$ cat src/rtl/puf_pkg.sv
// Shared types, width helper and default sizing for the PUF sampling slice.
package puf_pkg;

    typedef enum logic [1:0] {
        S_IDLE = 2'd0,
        S_PRST = 2'd1,
        S_RUN  = 2'd2,
        S_DONE = 2'd3
    } state_t;

    localparam int unsigned DEF_N_PUF      = 32'd8;
    localparam int unsigned DEF_N_EVAL     = 32'd15;
    localparam int unsigned DEF_RESET_CYC  = 32'd4;
    localparam int unsigned DEF_SETTLE_CYC = 32'd16;

    // Bits needed to count 0..max_val-1; never narrower than one bit.
    function automatic int unsigned cnt_width(input int unsigned max_val);
        if (max_val <= 32'd1) begin
            cnt_width = 32'd1;
        end else begin
            cnt_width = $clog2(max_val);
        end
    endfunction

endpackage

$ cat src/rtl/puf_sync.sv
// Two-flop synchronizer for the asynchronous PUF cell outputs.
module puf_sync #(
    parameter int unsigned WIDTH = 8
) (
    input  logic             clk,
    input  logic             reset,
    input  logic [WIDTH-1:0] d,
    output logic [WIDTH-1:0] q
);

    logic [WIDTH-1:0] meta_r;
    logic [WIDTH-1:0] sync_r;

    // Metastability capture stage followed by the stable stage.
    always_ff @(posedge clk) begin
        if (reset) begin
            meta_r <= {WIDTH{1'b0}};
            sync_r <= {WIDTH{1'b0}};
        end else begin
            meta_r <= d;
            sync_r <= meta_r;
        end
    end

    assign q = sync_r;

endmodule

$ cat src/rtl/puf_sampler.sv
// Sequences reset/start of a PUF cell array, samples N_EVAL evaluations and
// produces a majority-voted response with per-bit instability flags.
module puf_sampler
    import puf_pkg::*;
#(
    parameter int unsigned N_PUF      = DEF_N_PUF,
    parameter int unsigned N_EVAL     = DEF_N_EVAL,
    parameter int unsigned RESET_CYC  = DEF_RESET_CYC,
    parameter int unsigned SETTLE_CYC = DEF_SETTLE_CYC
) (
    input  logic             clk,
    input  logic             reset,
    input  logic             req,
    input  logic [N_PUF-1:0] puf_out,
    output logic             puf_start,
    output logic             puf_reset,
    output logic             busy,
    output logic             resp_valid,
    output logic [N_PUF-1:0] resp,
    output logic [N_PUF-1:0] unstable
);

    localparam int unsigned PH_MAX = (RESET_CYC > SETTLE_CYC) ? RESET_CYC : SETTLE_CYC;
    localparam int unsigned PH_W   = cnt_width(PH_MAX);
    localparam int unsigned EV_W   = cnt_width(N_EVAL);
    localparam int unsigned CNT_W  = cnt_width(N_EVAL + 32'd1);

    localparam logic [PH_W-1:0]  PRST_LAST = PH_W'(RESET_CYC - 32'd1);
    localparam logic [PH_W-1:0]  RUN_LAST  = PH_W'(SETTLE_CYC - 32'd1);
    localparam logic [PH_W-1:0]  PH_ONE    = PH_W'(32'd1);
    localparam logic [EV_W-1:0]  EV_LAST   = EV_W'(N_EVAL - 32'd1);
    localparam logic [EV_W-1:0]  EV_ONE    = EV_W'(32'd1);
    localparam logic [CNT_W-1:0] CNT_HALF  = CNT_W'(N_EVAL / 32'd2);
    localparam logic [CNT_W-1:0] CNT_FULL  = CNT_W'(N_EVAL);
    localparam logic [CNT_W-1:0] CNT_ZERO  = CNT_W'(32'd0);

    state_t           state_r;
    state_t           state_next_s;
    logic [PH_W-1:0]  phase_r;
    logic [EV_W-1:0]  eval_r;
    logic [CNT_W-1:0] count_r [N_PUF];
    logic [N_PUF-1:0] sync_s;
    logic             start_meas_s;
    logic             sample_s;
    logic [N_PUF-1:0] resp_next_s;
    logic [N_PUF-1:0] unstable_next_s;

    logic             puf_start_r;
    logic             puf_reset_r;
    logic             busy_r;
    logic             resp_valid_r;
    logic [N_PUF-1:0] resp_r;
    logic [N_PUF-1:0] unstable_r;

    puf_sync #(.WIDTH(N_PUF)) u_sync (
        .clk   (clk),
        .reset (reset),
        .d     (puf_out),
        .q     (sync_s)
    );

    // Next-state decode for the evaluation sequencer.
    always_comb begin
        state_next_s = state_r;
        start_meas_s = 1'b0;
        sample_s     = 1'b0;
        case (state_r)
            S_IDLE: begin
                if (req) begin
                    state_next_s = S_PRST;
                    start_meas_s = 1'b1;
                end else begin
                    state_next_s = S_IDLE;
                end
            end
            S_PRST: begin
                if (phase_r == PRST_LAST) begin
                    state_next_s = S_RUN;
                end else begin
                    state_next_s = S_PRST;
                end
            end
            S_RUN: begin
                if (phase_r == RUN_LAST) begin
                    sample_s = 1'b1;
                    if (eval_r == EV_LAST) begin
                        state_next_s = S_DONE;
                    end else begin
                        state_next_s = S_PRST;
                    end
                end else begin
                    state_next_s = S_RUN;
                end
            end
            S_DONE:  state_next_s = S_IDLE;
            default: state_next_s = S_IDLE;
        endcase
    end

    // Majority vote and disagreement flags from the accumulated counts.
    always_comb begin
        resp_next_s     = {N_PUF{1'b0}};
        unstable_next_s = {N_PUF{1'b0}};
        for (int i = 0; i < int'(N_PUF); i++) begin
            resp_next_s[i]     = (count_r[i] > CNT_HALF);
            unstable_next_s[i] = (count_r[i] != CNT_ZERO) && (count_r[i] != CNT_FULL);
        end
    end

    // State, phase and evaluation counters; phase restarts on every state change.
    always_ff @(posedge clk) begin
        if (reset) begin
            state_r <= S_IDLE;
            phase_r <= {PH_W{1'b0}};
            eval_r  <= {EV_W{1'b0}};
        end else begin
            state_r <= state_next_s;
            if ((state_r == S_IDLE) || (state_next_s != state_r)) begin
                phase_r <= {PH_W{1'b0}};
            end else begin
                phase_r <= phase_r + PH_ONE;
            end
            if (start_meas_s) begin
                eval_r <= {EV_W{1'b0}};
            end else if (sample_s && (eval_r != EV_LAST)) begin
                eval_r <= eval_r + EV_ONE;
            end else begin
                eval_r <= eval_r;
            end
        end
    end

    // Per-cell ones counters, updated from the synchronizer in the last RUN cycle.
    always_ff @(posedge clk) begin
        for (int i = 0; i < int'(N_PUF); i++) begin
            if (reset || start_meas_s) begin
                count_r[i] <= CNT_ZERO;
            end else if (sample_s) begin
                count_r[i] <= count_r[i] + CNT_W'(sync_s[i]);
            end else begin
                count_r[i] <= count_r[i];
            end
        end
    end

    // Registered outputs; busy trails the state by one cycle so it drops with resp_valid.
    always_ff @(posedge clk) begin
        if (reset) begin
            puf_reset_r  <= 1'b1;
            puf_start_r  <= 1'b0;
            busy_r       <= 1'b0;
            resp_valid_r <= 1'b0;
            resp_r       <= {N_PUF{1'b0}};
            unstable_r   <= {N_PUF{1'b0}};
        end else begin
            puf_reset_r  <= (state_next_s != S_RUN);
            puf_start_r  <= (state_next_s == S_RUN);
            busy_r       <= (state_r == S_PRST) || (state_r == S_RUN);
            resp_valid_r <= (state_r == S_DONE);
            if (state_r == S_DONE) begin
                resp_r     <= resp_next_s;
                unstable_r <= unstable_next_s;
            end else begin
                resp_r     <= resp_r;
                unstable_r <= unstable_r;
            end
        end
    end

    assign puf_start  = puf_start_r;
    assign puf_reset  = puf_reset_r;
    assign busy       = busy_r;
    assign resp_valid = resp_valid_r;
    assign resp       = resp_r;
    assign unstable   = unstable_r;

endmodule
$ cat config.mk
export PLATFORM = asap7
export DESIGN_NAME = puf_sampler
export DESIGN_NICKNAME = d
export VERILOG_FILES = /design/src/rtl/puf_pkg.sv /design/src/rtl/puf_sync.sv /design/src/rtl/puf_sampler.sv
export SDC_FILE = /design/constraint.sdc
export NUM_CORES = 1
export LEC_CHECK = 0
export BUFFER_PORTS_ARGS = -buffer_cell BUFx3_ASAP7_75t_R
export CORE_MARGIN = 1
export CORE_UTILIZATION = 54
export CORNER = WC
export DETAILED_ROUTE_END_ITERATION = 16
export PLACE_DENSITY = 0.85
export SYNTH_ARGS = -nofsm -noshare
export SYNTH_HDL_FRONTEND = slang
export SYNTH_SLANG_ARGS = --single-unit
$ cat constraint.sdc
# times in ps, capacitances in fF
create_clock -name clk -period 370 [get_ports clk]
set_input_delay 18.5 -clock clk [delete_from_list [all_inputs] [get_ports clk]]
set_output_delay 18.5 -clock clk [all_outputs]
set_load 2 [all_outputs]
==> impl_metrics.env, run 1 <==
export IMPL_ys_top_cells_by_area="DFFHQNx1 (45%), AND3x1 (5.9%), INVx1 (5.1%)"
export IMPL_path_clk_slew_ps=60
export IMPL_htreeDepth=3
export IMPL_finalPower_mw=0.317
export IMPL_max_clock_path_buffers=2
export IMPL_overflow=0
export IMPL_synth_nets=397
export IMPL_grt_pass1_wl_mm=1.40
export IMPL_drv_slew=0
export IMPL_first_global_vias=3280
export IMPL_io_pins=31
export IMPL_die_area_um2=136
export IMPL_p_leak_nw=818
export IMPL_clkPwrFrac_pct=31.4
export IMPL_r2r_setup_slack_ps=-19
export IMPL_insertion_delay_ps=104
export IMPL_drive_gt1_share_pct=36.6
export IMPL_cts_root_buf="BUFx2"
export IMPL_drc=0
export IMPL_wl_m2_um=320
export IMPL_finalNetCount=468
export IMPL_numClockSinks=78
export IMPL_cp_startpoint="phase_r[3]$_SDFF_PP0_"
export IMPL_dr_first_iter_drc_count=94
export IMPL_synth_ff_type="DFFHQNx1"
export IMPL_syn_instance_count=386
export IMPL_initial_utilization_pct=55.3
export IMPL_ant_nets=0
export IMPL_async_flop_share_pct=0
export IMPL_crit_path_end_kind="flop"
export IMPL_sw_frac_of_total_pct=25.8
export IMPL_switching_power_mw=0.0816
export IMPL_status="finished with violations"
export IMPL_fp_dieW_um=11.6
export IMPL_hold_class="in -> reg"
export IMPL_seq_area_frac_synth_pct=45.2
export IMPL_required_ps=449
export IMPL_dr_pass1_iters=4
export IMPL_netlist_area_leader_share_pct=45.2
export IMPL_worst_pin_slew_ps=121
export IMPL_dr_total_vias=3456
export IMPL_timing_fmax_mhz=2570
export IMPL_worst_slack_ps=-18.7
export IMPL_wl_um=816
export IMPL_violations="setup timing"
export IMPL_cts_buffers=9
export IMPL_syn_to_final_growth_pct=16.8
export IMPL_syn_area_um2=50.3
export IMPL_yosys_cell_types_count=29
export IMPL_wl_m3_um=408
export IMPL_grt_max_degree=30
export IMPL_hold_viol_final=0
export IMPL_max_cap_viol_count=0
export IMPL_period_share_pct=105
export IMPL_p_per_area_mw_per_mm2=5390
export IMPL_vdd_ir_drop_max_mv=2.14
export IMPL_fin_tns_setup_ps=-196
export IMPL_crit_fanout=8
export IMPL_clock_skew_ps=12.3
export IMPL_highest_layer="M5"
export IMPL_row_count=35
export IMPL_ys_seq_elements=78
export IMPL_arrival_ps=468
export IMPL_wl_per_cell_um=1.53
export IMPL_post_route_min_period_ps=389
export IMPL_die_y_um=11.6
export IMPL_yosysWarnings=1
export IMPL_reg2reg_from="phase_r[3]$_SDFF_PP0_"
export IMPL_max_slew_margin_pct=62.2
export IMPL_critPathLaunchType="flop"
export IMPL_diodes=0
export IMPL_dp_hpwl_um=568
export IMPL_rsz0062_at_grt="true"
export IMPL_cts_tree="done"
export IMPL_crit_type="reg -> reg"
export IMPL_p_seq_share_pct=62.8
export IMPL_synth_area_leader_cell="DFFHQNx1"
export IMPL_setup_violations=20
export IMPL_p_comb_share_pct=5.8
export IMPL_holdWs_ps=12.9
export IMPL_synth_avg_cell_area_um2=0.130
export IMPL_globalplace_congestion=0.576
export IMPL_grtUsageTotal_pct=7.91
export IMPL_dr_wl_m4_um=70
export IMPL_hold_start="puf_out[5]"
export IMPL_intPower_mw=0.234
export IMPL_core_um2=90.8
export IMPL_via_per_inst=6.50
export IMPL_port_buffers=30
[flip-flops by register name, indices dropped and copies added, names as in the netlist]
| register | cells |
|---|---|
| count_r | 32 |
| resp | 8 |
| u_sync.meta_r | 8 |
| u_sync.q | 8 |
| unstable | 8 |
| eval_r | 4 |
| phase_r | 4 |
| state_r | 2 |
| busy | 1 |
| puf_reset | 1 |
| puf_start | 1 |
| resp_valid | 1 |
[cell usage after synthesis (2+ instances only)]
| master | n |
|---|---|
| AND2x2 | 28 |
| AND3x1 | 34 |
| AND4x1 | 7 |
| AO21x1 | 10 |
| AO221x1 | 14 |
| AOI21x1 | 2 |
| BUFx2 | 30 |
| DFFHQNx1 | 78 |
| INVx1 | 59 |
| NAND2x1 | 11 |
| NOR2x1 | 23 |
| OA211x2 | 17 |
| OA21x2 | 2 |
| OAI21x1 | 18 |
| OR3x1 | 12 |
| OR4x1 | 17 |
| OR5x1 | 5 |
| XOR2x2 | 8 |
[worst max-delay path: stages (launching register included)]
cell and delay [ps]:
DFFHQNx1 95, OR4x1 91, OR3x2 81, BUFx3 43, OAI21x1 19, AND3x1 38
[layout make-up]
| type | instances | area (µm²) |
|---|---|---|
| clock buffer | 9 | 0.656 |
| clock inverter | 7 | 0.598 |
| fill | 447 | 32.1 |
| inverter | 59 | 2.58 |
| multi-input combinational | 216 | 22.4 |
| sequential | 78 | 22.7 |
| tap | 70 | 2.04 |
| timing repair buffer | 93 | 7.68 |
[cell families after synthesis]
kind of cell | Yosys count | synth area share [%]
AND/OR/NAND/NOR | 142 | 26.0
AO/OA/AOI/OAI | 65 | 15.3
flip-flops | 78 | 45.2
buffers and inverters | 92 | 10.5
XOR/XNOR | 9 | 2.87
[path summary, 6_finish.rpt]
kind / to / depth (start not counted)
worst max register to register: count_r[0][7]$_SDFFCE_PN0P_ / 5
worst min register to register: u_sync.q[7]$_SDFF_PP0_ / 1
worst min-delay path: u_sync.meta_r[5]$_SDFF_PP0_ / 5
worst max-delay path: count_r[0][7]$_SDFFCE_PN0P_ / 5
[metrics by stage]
| stage | utilization (%) | instance area, µm² | setup slack (ps) | instances |
|---|---|---|---|---|
| floorplan | - | 50.3 | -24.4 | 386 |
| global placement | 60.2 | 54.6 | -4.43 | 483 |
| detailed placement | 60.2 | 54.6 | -9.47 | 483 |
| CTS | 64.3 | 58.4 | -15.4 | 528 |
| global route | 64.7 | 58.7 | -31.4 | 532 |
| finish | 64.7 | 58.7 | -18.7 | 532 |
[repair_timing]
action	CTS	global route
setup endpoints to repair	30	33
cloned	2	0
gates resized for setup	10	1
endpoints found under the hold margin	22	2
setup buffers	0	2
pin swaps	7	9
hold buffers	27	2
[layer usage]
layer	up-vias	GRT usage (%)
M1	1438	-
M2	1839	17.0
M3	159	16.1
M4	20	3.31
M5	0	2.23
M6	0	0
M7	-	0
[layout by cell type (no fill, tap or decap), types with 11 or more instances in the layout]
| cell type | instances |
|---|---|
| NAND2x1 | 11 |
| BUFx2 | 62 |
| DFFHQNx1 | 78 |
| AO221x1 | 14 |
| BUFx3 | 34 |
| NOR2x1 | 23 |
| INVx1 | 59 |
| AND2x2 | 28 |
| OR3x1 | 12 |
| OAI21x1 | 18 |
| OR4x1 | 17 |
| OA211x2 | 17 |
| AND3x1 | 34 |
[power by group through the flow]
| stage | logic (mW) | clock network [mW] | registers (mW) |
|---|---|---|---|
| after floorplan | 0.0105 | 0 | 0.207 |
| after global placement | 0.0141 | 0 | 0.207 |
| after detailed placement | 0.0143 | 0 | 0.207 |
| after CTS | 0.0181 | 0.100 | 0.199 |
| after global routing | 0.0195 | 0.107 | 0.199 |
| final | 0.0185 | 0.0993 | 0.199 |
(Power assumes the default switching activity.)
==> inputs of run 2 (changes only) <==
--- a/config.mk
+++ b/config.mk
@@ -13,4 +13,6 @@
 export PLACE_DENSITY = 0.85
 export SYNTH_ARGS = -nofsm -noshare
 export SYNTH_HDL_FRONTEND = slang
+export SYNTH_HIERARCHICAL = 1
+export SYNTH_MINIMUM_KEEP_SIZE = 0
 export SYNTH_SLANG_ARGS = --single-unit
==> run 2 against run 1 <==
The flow still finishes with violations (setup timing). Cell count up 2.1%. Combinational power grew 26%. Area after synthesis increased by 3.5%. Clock-buffer cell count is 4 higher. Via count rose by 3.1%. Sequential power hardly changed. Maximum frequency fell by 4.2%. Critical path type unchanged. Synthesized cell count up 2.6%. Non-clock buffer count stayed put. Worst setup slack lost 17 ps. Largest power group unchanged. Clock skew is 3.1 ps lower. Global-route usage increased by 0.17 points. Largest cell class is now multi-input gates.
==> impl_metrics.env, run 2 <==
export IMPL_syn_area_um2=52.0
export IMPL_place_ws_ps=-22.0
export IMPL_numClockSinks=78
export IMPL_drive_gt1_share_pct=39.7
export IMPL_max_clock_path_buffers=2
export IMPL_wl_m3_um=477
export IMPL_syn_to_final_growth_pct=18.5
export IMPL_via_per_inst=6.56
export IMPL_wl_um=894
export IMPL_dr_wl_m4_um=82
export IMPL_worst_slack_ps=-35.7
export IMPL_cts_root_buf="BUFx2"
export IMPL_grtUsageTotal_pct=8.08
export IMPL_reg2reg_from="phase_r[1]$_SDFF_PP0_"
export IMPL_syn_instance_count=396
export IMPL_dpl_cell_count=495
export IMPL_cp_startpoint="phase_r[1]$_SDFF_PP0_"
export IMPL_dr_total_vias=3563
export IMPL_ys_top_cells_by_area="DFFHQNx1 (44%), INVx1 (5.2%), BUFx2 (4.2%)"
export IMPL_grt_max_degree=18
export IMPL_row_count=36
export IMPL_wl_per_cell_um=1.65
export IMPL_initial_utilization_pct=54.8
export IMPL_period_share_pct=110
export IMPL_yosys_cell_types_count=34
export IMPL_dp_hpwl_um=597
export IMPL_wl_m2_um=314
export IMPL_critPathLaunchType="flop"
export IMPL_fp_dieW_um=11.8
export IMPL_p_per_area_mw_per_mm2=5920
export IMPL_holdPathEnd="u_sync/q[2]$_SDFF_PP0_"
export IMPL_hold_class="in -> reg"
export IMPL_ant_nets=0
export IMPL_dpl_cell_area_um2=56.7
export IMPL_overflow=0
export IMPL_top_register="count_r"
export IMPL_required_ps=449
export IMPL_async_flop_share_pct=0
export IMPL_globalplace_congestion=0.539
export IMPL_hold_start="reset"
export IMPL_switching_power_mw=0.0805
export IMPL_p_comb_share_pct=6.4
export IMPL_final_common_cell="DFFHQNx1"
export IMPL_final_cells=543
export IMPL_cts_tree="done"
export IMPL_post_route_min_period_ps=406
export IMPL_crit_type="reg -> reg"
export IMPL_sw_frac_of_total_pct=22.1
export IMPL_synth_ff_type="DFFHQNx1"
export IMPL_grt_pass1_wl_mm=1.46
export IMPL_synth_nets=407
export IMPL_synth_commonest_cells="DFFHQNx1 (78), INVx1 (62), BUFx2 (30)"
export IMPL_ys_seq_elements=78
export IMPL_path_clk_slew_ps=60
export IMPL_violations="setup timing"
export IMPL_seq_area_frac_synth_pct=43.7
export IMPL_die_y_um=11.8
export IMPL_core_um2=95.0
export IMPL_hold_viol_final=0
export IMPL_p_leak_nw=866
export IMPL_max_slew_margin_pct=61.4
export IMPL_design_area_um2=61.6
export IMPL_io_pins=31
export IMPL_timing_fmax_mhz=2460
export IMPL_worst_pin_slew_ps=124
export IMPL_finalNetCount=477
export IMPL_r2r_setup_slack_ps=-36
export IMPL_synth_most_common_cell="DFFHQNx1"
export IMPL_die_area_um2=140
export IMPL_max_cap_viol_count=0
export IMPL_drv_slew=0
export IMPL_p_seq_share_pct=54.3
export IMPL_dr_pass1_iters=4
export IMPL_clkPwrFrac_pct=39.3
export IMPL_vdd_ir_drop_max_mv=3.05
export IMPL_layout_common_cells="DFFHQNx1 (78), INVx1 (62), BUFx2 (57)"
export IMPL_status="finished with violations"
export IMPL_htreeDepth=3
export IMPL_first_global_vias=3415
export IMPL_min_path_cells=4
export IMPL_yosysWarnings=33
export IMPL_crit_path_end_kind="flop"
export IMPL_synth_avg_cell_area_um2=0.131
export IMPL_rsz0062_at_grt="true"
export IMPL_cts_buffers=9
export IMPL_dr_first_iter_drc_count=86
export IMPL_fillerInstances=441
export IMPL_rr_worst_depth=5
export IMPL_port_buffers=30
export IMPL_setup_violations=26
export IMPL_clock_skew_ps=9.19
export IMPL_r2r_end="count_r[1][5]$_SDFFCE_PN0P_"
export IMPL_drc=0
export IMPL_diodes=0
export IMPL_crit_fanout=11
export IMPL_synth_area_leader_cell="DFFHQNx1"
export IMPL_insertion_delay_ps=100
export IMPL_finalPower_mw=0.365
export IMPL_arrival_ps=485
export IMPL_netlist_area_leader_share_pct=43.7
export IMPL_largest_reg_flops=32
export IMPL_intPower_mw=0.283
==> run 2: through the flow <==
stage,TNS (ps),utilization [%],hold WS (ps)
after floorplan,-448,-,26.2
final,-407,64.9,12.4
after detailed placement,-116,59.7,50.5
after CTS,-300,64.2,6.21
after global routing,-592,64.9,3.27
after global placement,-52.2,59.7,50.2
==> run 2: how the worst max path moves through the flow <==
stage                     slack (ps)  cells after the start                           to
after floorplan                  -52                      5  count_r[1][5]$_SDFFCE_PN0P_
after global placement           -18                      5  count_r[0][5]$_SDFFCE_PN0P_
after detailed placement         -22                      5  count_r[0][5]$_SDFFCE_PN0P_
after CTS                        -32                      5  count_r[0][5]$_SDFFCE_PN0P_
after global routing             -41                      5  count_r[1][5]$_SDFFCE_PN0P_
final                            -36                      5  count_r[1][5]$_SDFFCE_PN0P_
==> run 2: cell type report <==
cell class	instances	area [µm²]	area share, %
clock buffer	13	1.81	2.93
tap	72	2.10	3.41
inverter	63	2.86	4.64
timing repair buffer	93	7.92	12.8
multi-input combinational	221	24.0	38.9
clock inverter	3	0.219	0.355
sequential	78	22.7	36.9
==> run 2: logic make-up after synthesis <==
kind of cell	Yosys count	share of synthesized area, %
xor+xnor	9	2.77
buf+inv	97	10.9
simple gates	144	27.3
compound gates	68	15.4
flops	78	43.7
==> run 2: worst max-delay path: stages (launching register included) <==
cell      delay, ps
DFFHQNx1         96
OR4x1            65
BUFx6f           35
OR5x1            98
XOR2x2           62
AND2x4           27
==> run 2: timing repair <==
action	in CTS	in global routing
setup buffers	1	3
setup endpoints to repair	30	39
gates cloned	1	1
gates resized for setup	5	10
pin swaps	3	2
endpoints found under the hold margin	18	0
hold buffers	26	0
==> run 2: power groups by stage <==
stage	clock [mW]	sequential, mW	combinational (mW)
2_1_floorplan	0	0.206	0.0141
3_3_place_gp	0	0.206	0.0179
3_5_place_dp	0	0.206	0.0182
4_1_cts	0.144	0.198	0.0222
5_1_grt	0.151	0.198	0.0242
6_report	0.143	0.198	0.0233
==> run 2: per-layer routing <==
layer	track usage [%]	share of wire, %	vias up
M5	2.38	2.1	0
M3	17.5	53	186
M2	16.5	35	1878
M4	2.94	9.2	23
M1	-	-	1476
M6	0	0	0
M7	0	0	-
==> inputs of run 3 (changes only) <==
--- a/config.mk
+++ b/config.mk
@@ -10,7 +10,7 @@
 export CORE_UTILIZATION = 54
 export CORNER = WC
 export DETAILED_ROUTE_END_ITERATION = 16
-export PLACE_DENSITY = 0.85
+export PLACE_DENSITY = 0.82
 export SYNTH_ARGS = -nofsm -noshare
 export SYNTH_HDL_FRONTEND = slang
 export SYNTH_HIERARCHICAL = 1
==> run 3 against run 2 <==
The run still ends with setup timing unresolved. Via count up 0.28%. Sequential cell count stayed put. Register-to-register slack improved by 4 ps. First-iteration DRC count rose by 51%. Critical path depth unchanged. Sequential power is essentially flat. Worst setup slack better by 3.9 ps. Die area unchanged. Clock-buffer cell count rose by 2.
==> impl_metrics.env, run 3 (same netlist as run 2, synthesis figures left out) <==
export IMPL_multiInputGateArea_um2=23.9
export IMPL_rr_worst_depth=5
export IMPL_dr_wl_m4_um=83
export IMPL_r2r_setup_slack_ps=-32
export IMPL_hold_class="in -> reg"
export IMPL_endpoint="count_r[0][5]$_SDFFCE_PN0P_"
export IMPL_worst_pin_slew_ps=110
export IMPL_dr_total_vias=3573
export IMPL_initial_utilization_pct=54.8
export IMPL_row_count=36
export IMPL_r2r_end="count_r[0][5]$_SDFFCE_PN0P_"
export IMPL_wl_m2_um=307
export IMPL_arrival_ps=481
export IMPL_htreeDepth=3
export IMPL_crit_fanout=11
export IMPL_drc=0
export IMPL_io_pins=31
export IMPL_first_global_vias=3400
export IMPL_cts_tree="done"
export IMPL_fillerInstances=445
export IMPL_finalNetCount=486
export IMPL_drive_gt1_share_pct=40.4
export IMPL_crit_path_end_kind="flop"
export IMPL_grt_pass1_wl_mm=1.40
export IMPL_finalPower_mw=0.393
export IMPL_setup_violations=38
export IMPL_port_buffers=30
export IMPL_critPathLaunchType="flop"
export IMPL_max_clock_path_buffers=2
export IMPL_cp_startpoint="phase_r[0]$_SDFF_PP0_"
export IMPL_required_ps=449
export IMPL_via_per_inst=6.47
export IMPL_reg2reg_from="phase_r[0]$_SDFF_PP0_"
export IMPL_die_y_um=11.8
export IMPL_clock_skew_ps=9.63
export IMPL_hold_start="puf_out[5]"
export IMPL_largest_reg_flops=32
export IMPL_crit_type="reg -> reg"
export IMPL_syn_to_final_growth_pct=20.8
export IMPL_ant_nets=0
export IMPL_final_common_cell="DFFHQNx1"
export IMPL_grtUsageTotal_pct=7.74
export IMPL_overflow=0
export IMPL_status="finished with violations"
export IMPL_wl_um=841
export IMPL_post_route_min_period_ps=402
export IMPL_die_area_um2=140
export IMPL_cts_buffers=9
export IMPL_cts_root_buf="BUFx2"
export IMPL_core_um2=95.0
export IMPL_wl_m3_um=430
export IMPL_grt_max_degree=26
export IMPL_dp_hpwl_um=581
export IMPL_layout_common_cells="DFFHQNx1 (78), BUFx2 (64), INVx1 (62)"
export IMPL_p_leak_nw=896
export IMPL_fp_dieW_um=11.8
export IMPL_period_share_pct=109
export IMPL_dr_first_iter_drc_count=130
export IMPL_wl_per_cell_um=1.52
export IMPL_drv_slew=0
export IMPL_rsz0062_at_grt="true"
export IMPL_fin_tns_setup_ps=-461
export IMPL_diodes=0
export IMPL_hold_viol_final=0
export IMPL_max_cap_viol_count=0
export IMPL_seq_area_um2=22.7
export IMPL_final_util_pct=66.1
export IMPL_insertion_delay_ps=101
export IMPL_numClockSinks=78
export IMPL_vdd_ir_drop_max_mv=2.65
export IMPL_violations="setup timing"
export IMPL_dr_pass1_iters=4
export IMPL_path_clk_slew_ps=61
export IMPL_globalplace_congestion=0.523
export IMPL_max_slew_margin_pct=65.5
export IMPL_timing_fmax_mhz=2490
export IMPL_worst_slack_ps=-31.8
export IMPL_p_per_area_mw_per_mm2=6260
export IMPL_top_register="count_r"
==> run 3: per-stage QoR <==
step	instances	setup WS [ps]	hold WS, ps	cell area [µm²]
6_report	552	-31.8	12.9	62.8
5_1_grt	552	-39.4	0.848	62.8
4_1_cts	542	-33.2	3.63	61.9
3_5_place_dp	497	-22.8	50.4	57.0
3_3_place_gp	497	-18.4	50.2	57.0
2_1_floorplan	396	-52.1	26.2	52.1
==> run 3: layout make-up <==
cell class	instances	area share [%]
inverters	63	4.55
repair buffers	102	13.9
multi-input cells	221	38.0
flip-flops and latches	78	36.2
clock buffers	15	3.90
clock inverters	1	0.116
well taps	72	3.34
==> run 3: worst min-delay path by stage <==
stage                             endpoint  slack (ps)  cells after the start
2_1_floorplan  u_sync/meta_r[0]$_SDFF_PP0_          26                      1
3_3_place_gp   u_sync/meta_r[4]$_SDFF_PP0_          50                      2
3_5_place_dp   u_sync/meta_r[5]$_SDFF_PP0_          50                      2
4_1_cts             u_sync/q[5]$_SDFF_PP0_           4                      4
5_1_grt        u_sync/meta_r[4]$_SDFF_PP0_         0.8                      5
6_report       u_sync/meta_r[5]$_SDFF_PP0_          13                      5
==> run 3: report_power, final <==
part | internal, mW | switching (mW) | leakage (nW) | total, mW
Sequential | 0.197 | 0.000916 | 201 | 0.198
Clock | 0.103 | 0.0684 | 48.7 | 0.172
Combinational | 0.0116 | 0.0112 | 646 | 0.0234
Total | 0.312 | 0.0805 | 896 | 0.393
==> run 3: what timing repair did <==
| item | CTS | global route |
|---|---|---|
| gates cloned | 1 | 2 |
| endpoints found under the hold margin | 17 | 5 |
| resized for setup | 6 | 6 |
| pin swaps | 5 | 4 |
| setup buffers | 2 | 5 |
| hold buffers | 26 | 3 |
| endpoints found under the setup margin | 29 | 34 |
==> run 3: worst max-delay path, cell delays in order, from the launching register on <==
cell and delay (ps):
DFFHQNx1 93, OR4x1 67, BUFx6f 36, OR5x2 101
XOR2x2 57, AND2x2 28
==> run 3: layer usage <==
| layer | GRT usage [%] | up-vias | share of wire (%) |
|---|---|---|---|
| M3 | 16.4 | 171 | 51 |
| M1 | - | 1494 | - |
| M5 | 2.38 | 0 | 2.3 |
| M7 | 0 | - | 0 |
| M4 | 3.14 | 26 | 9.9 |
| M6 | 0 | 0 | 0 |
| M2 | 15.9 | 1882 | 37 |
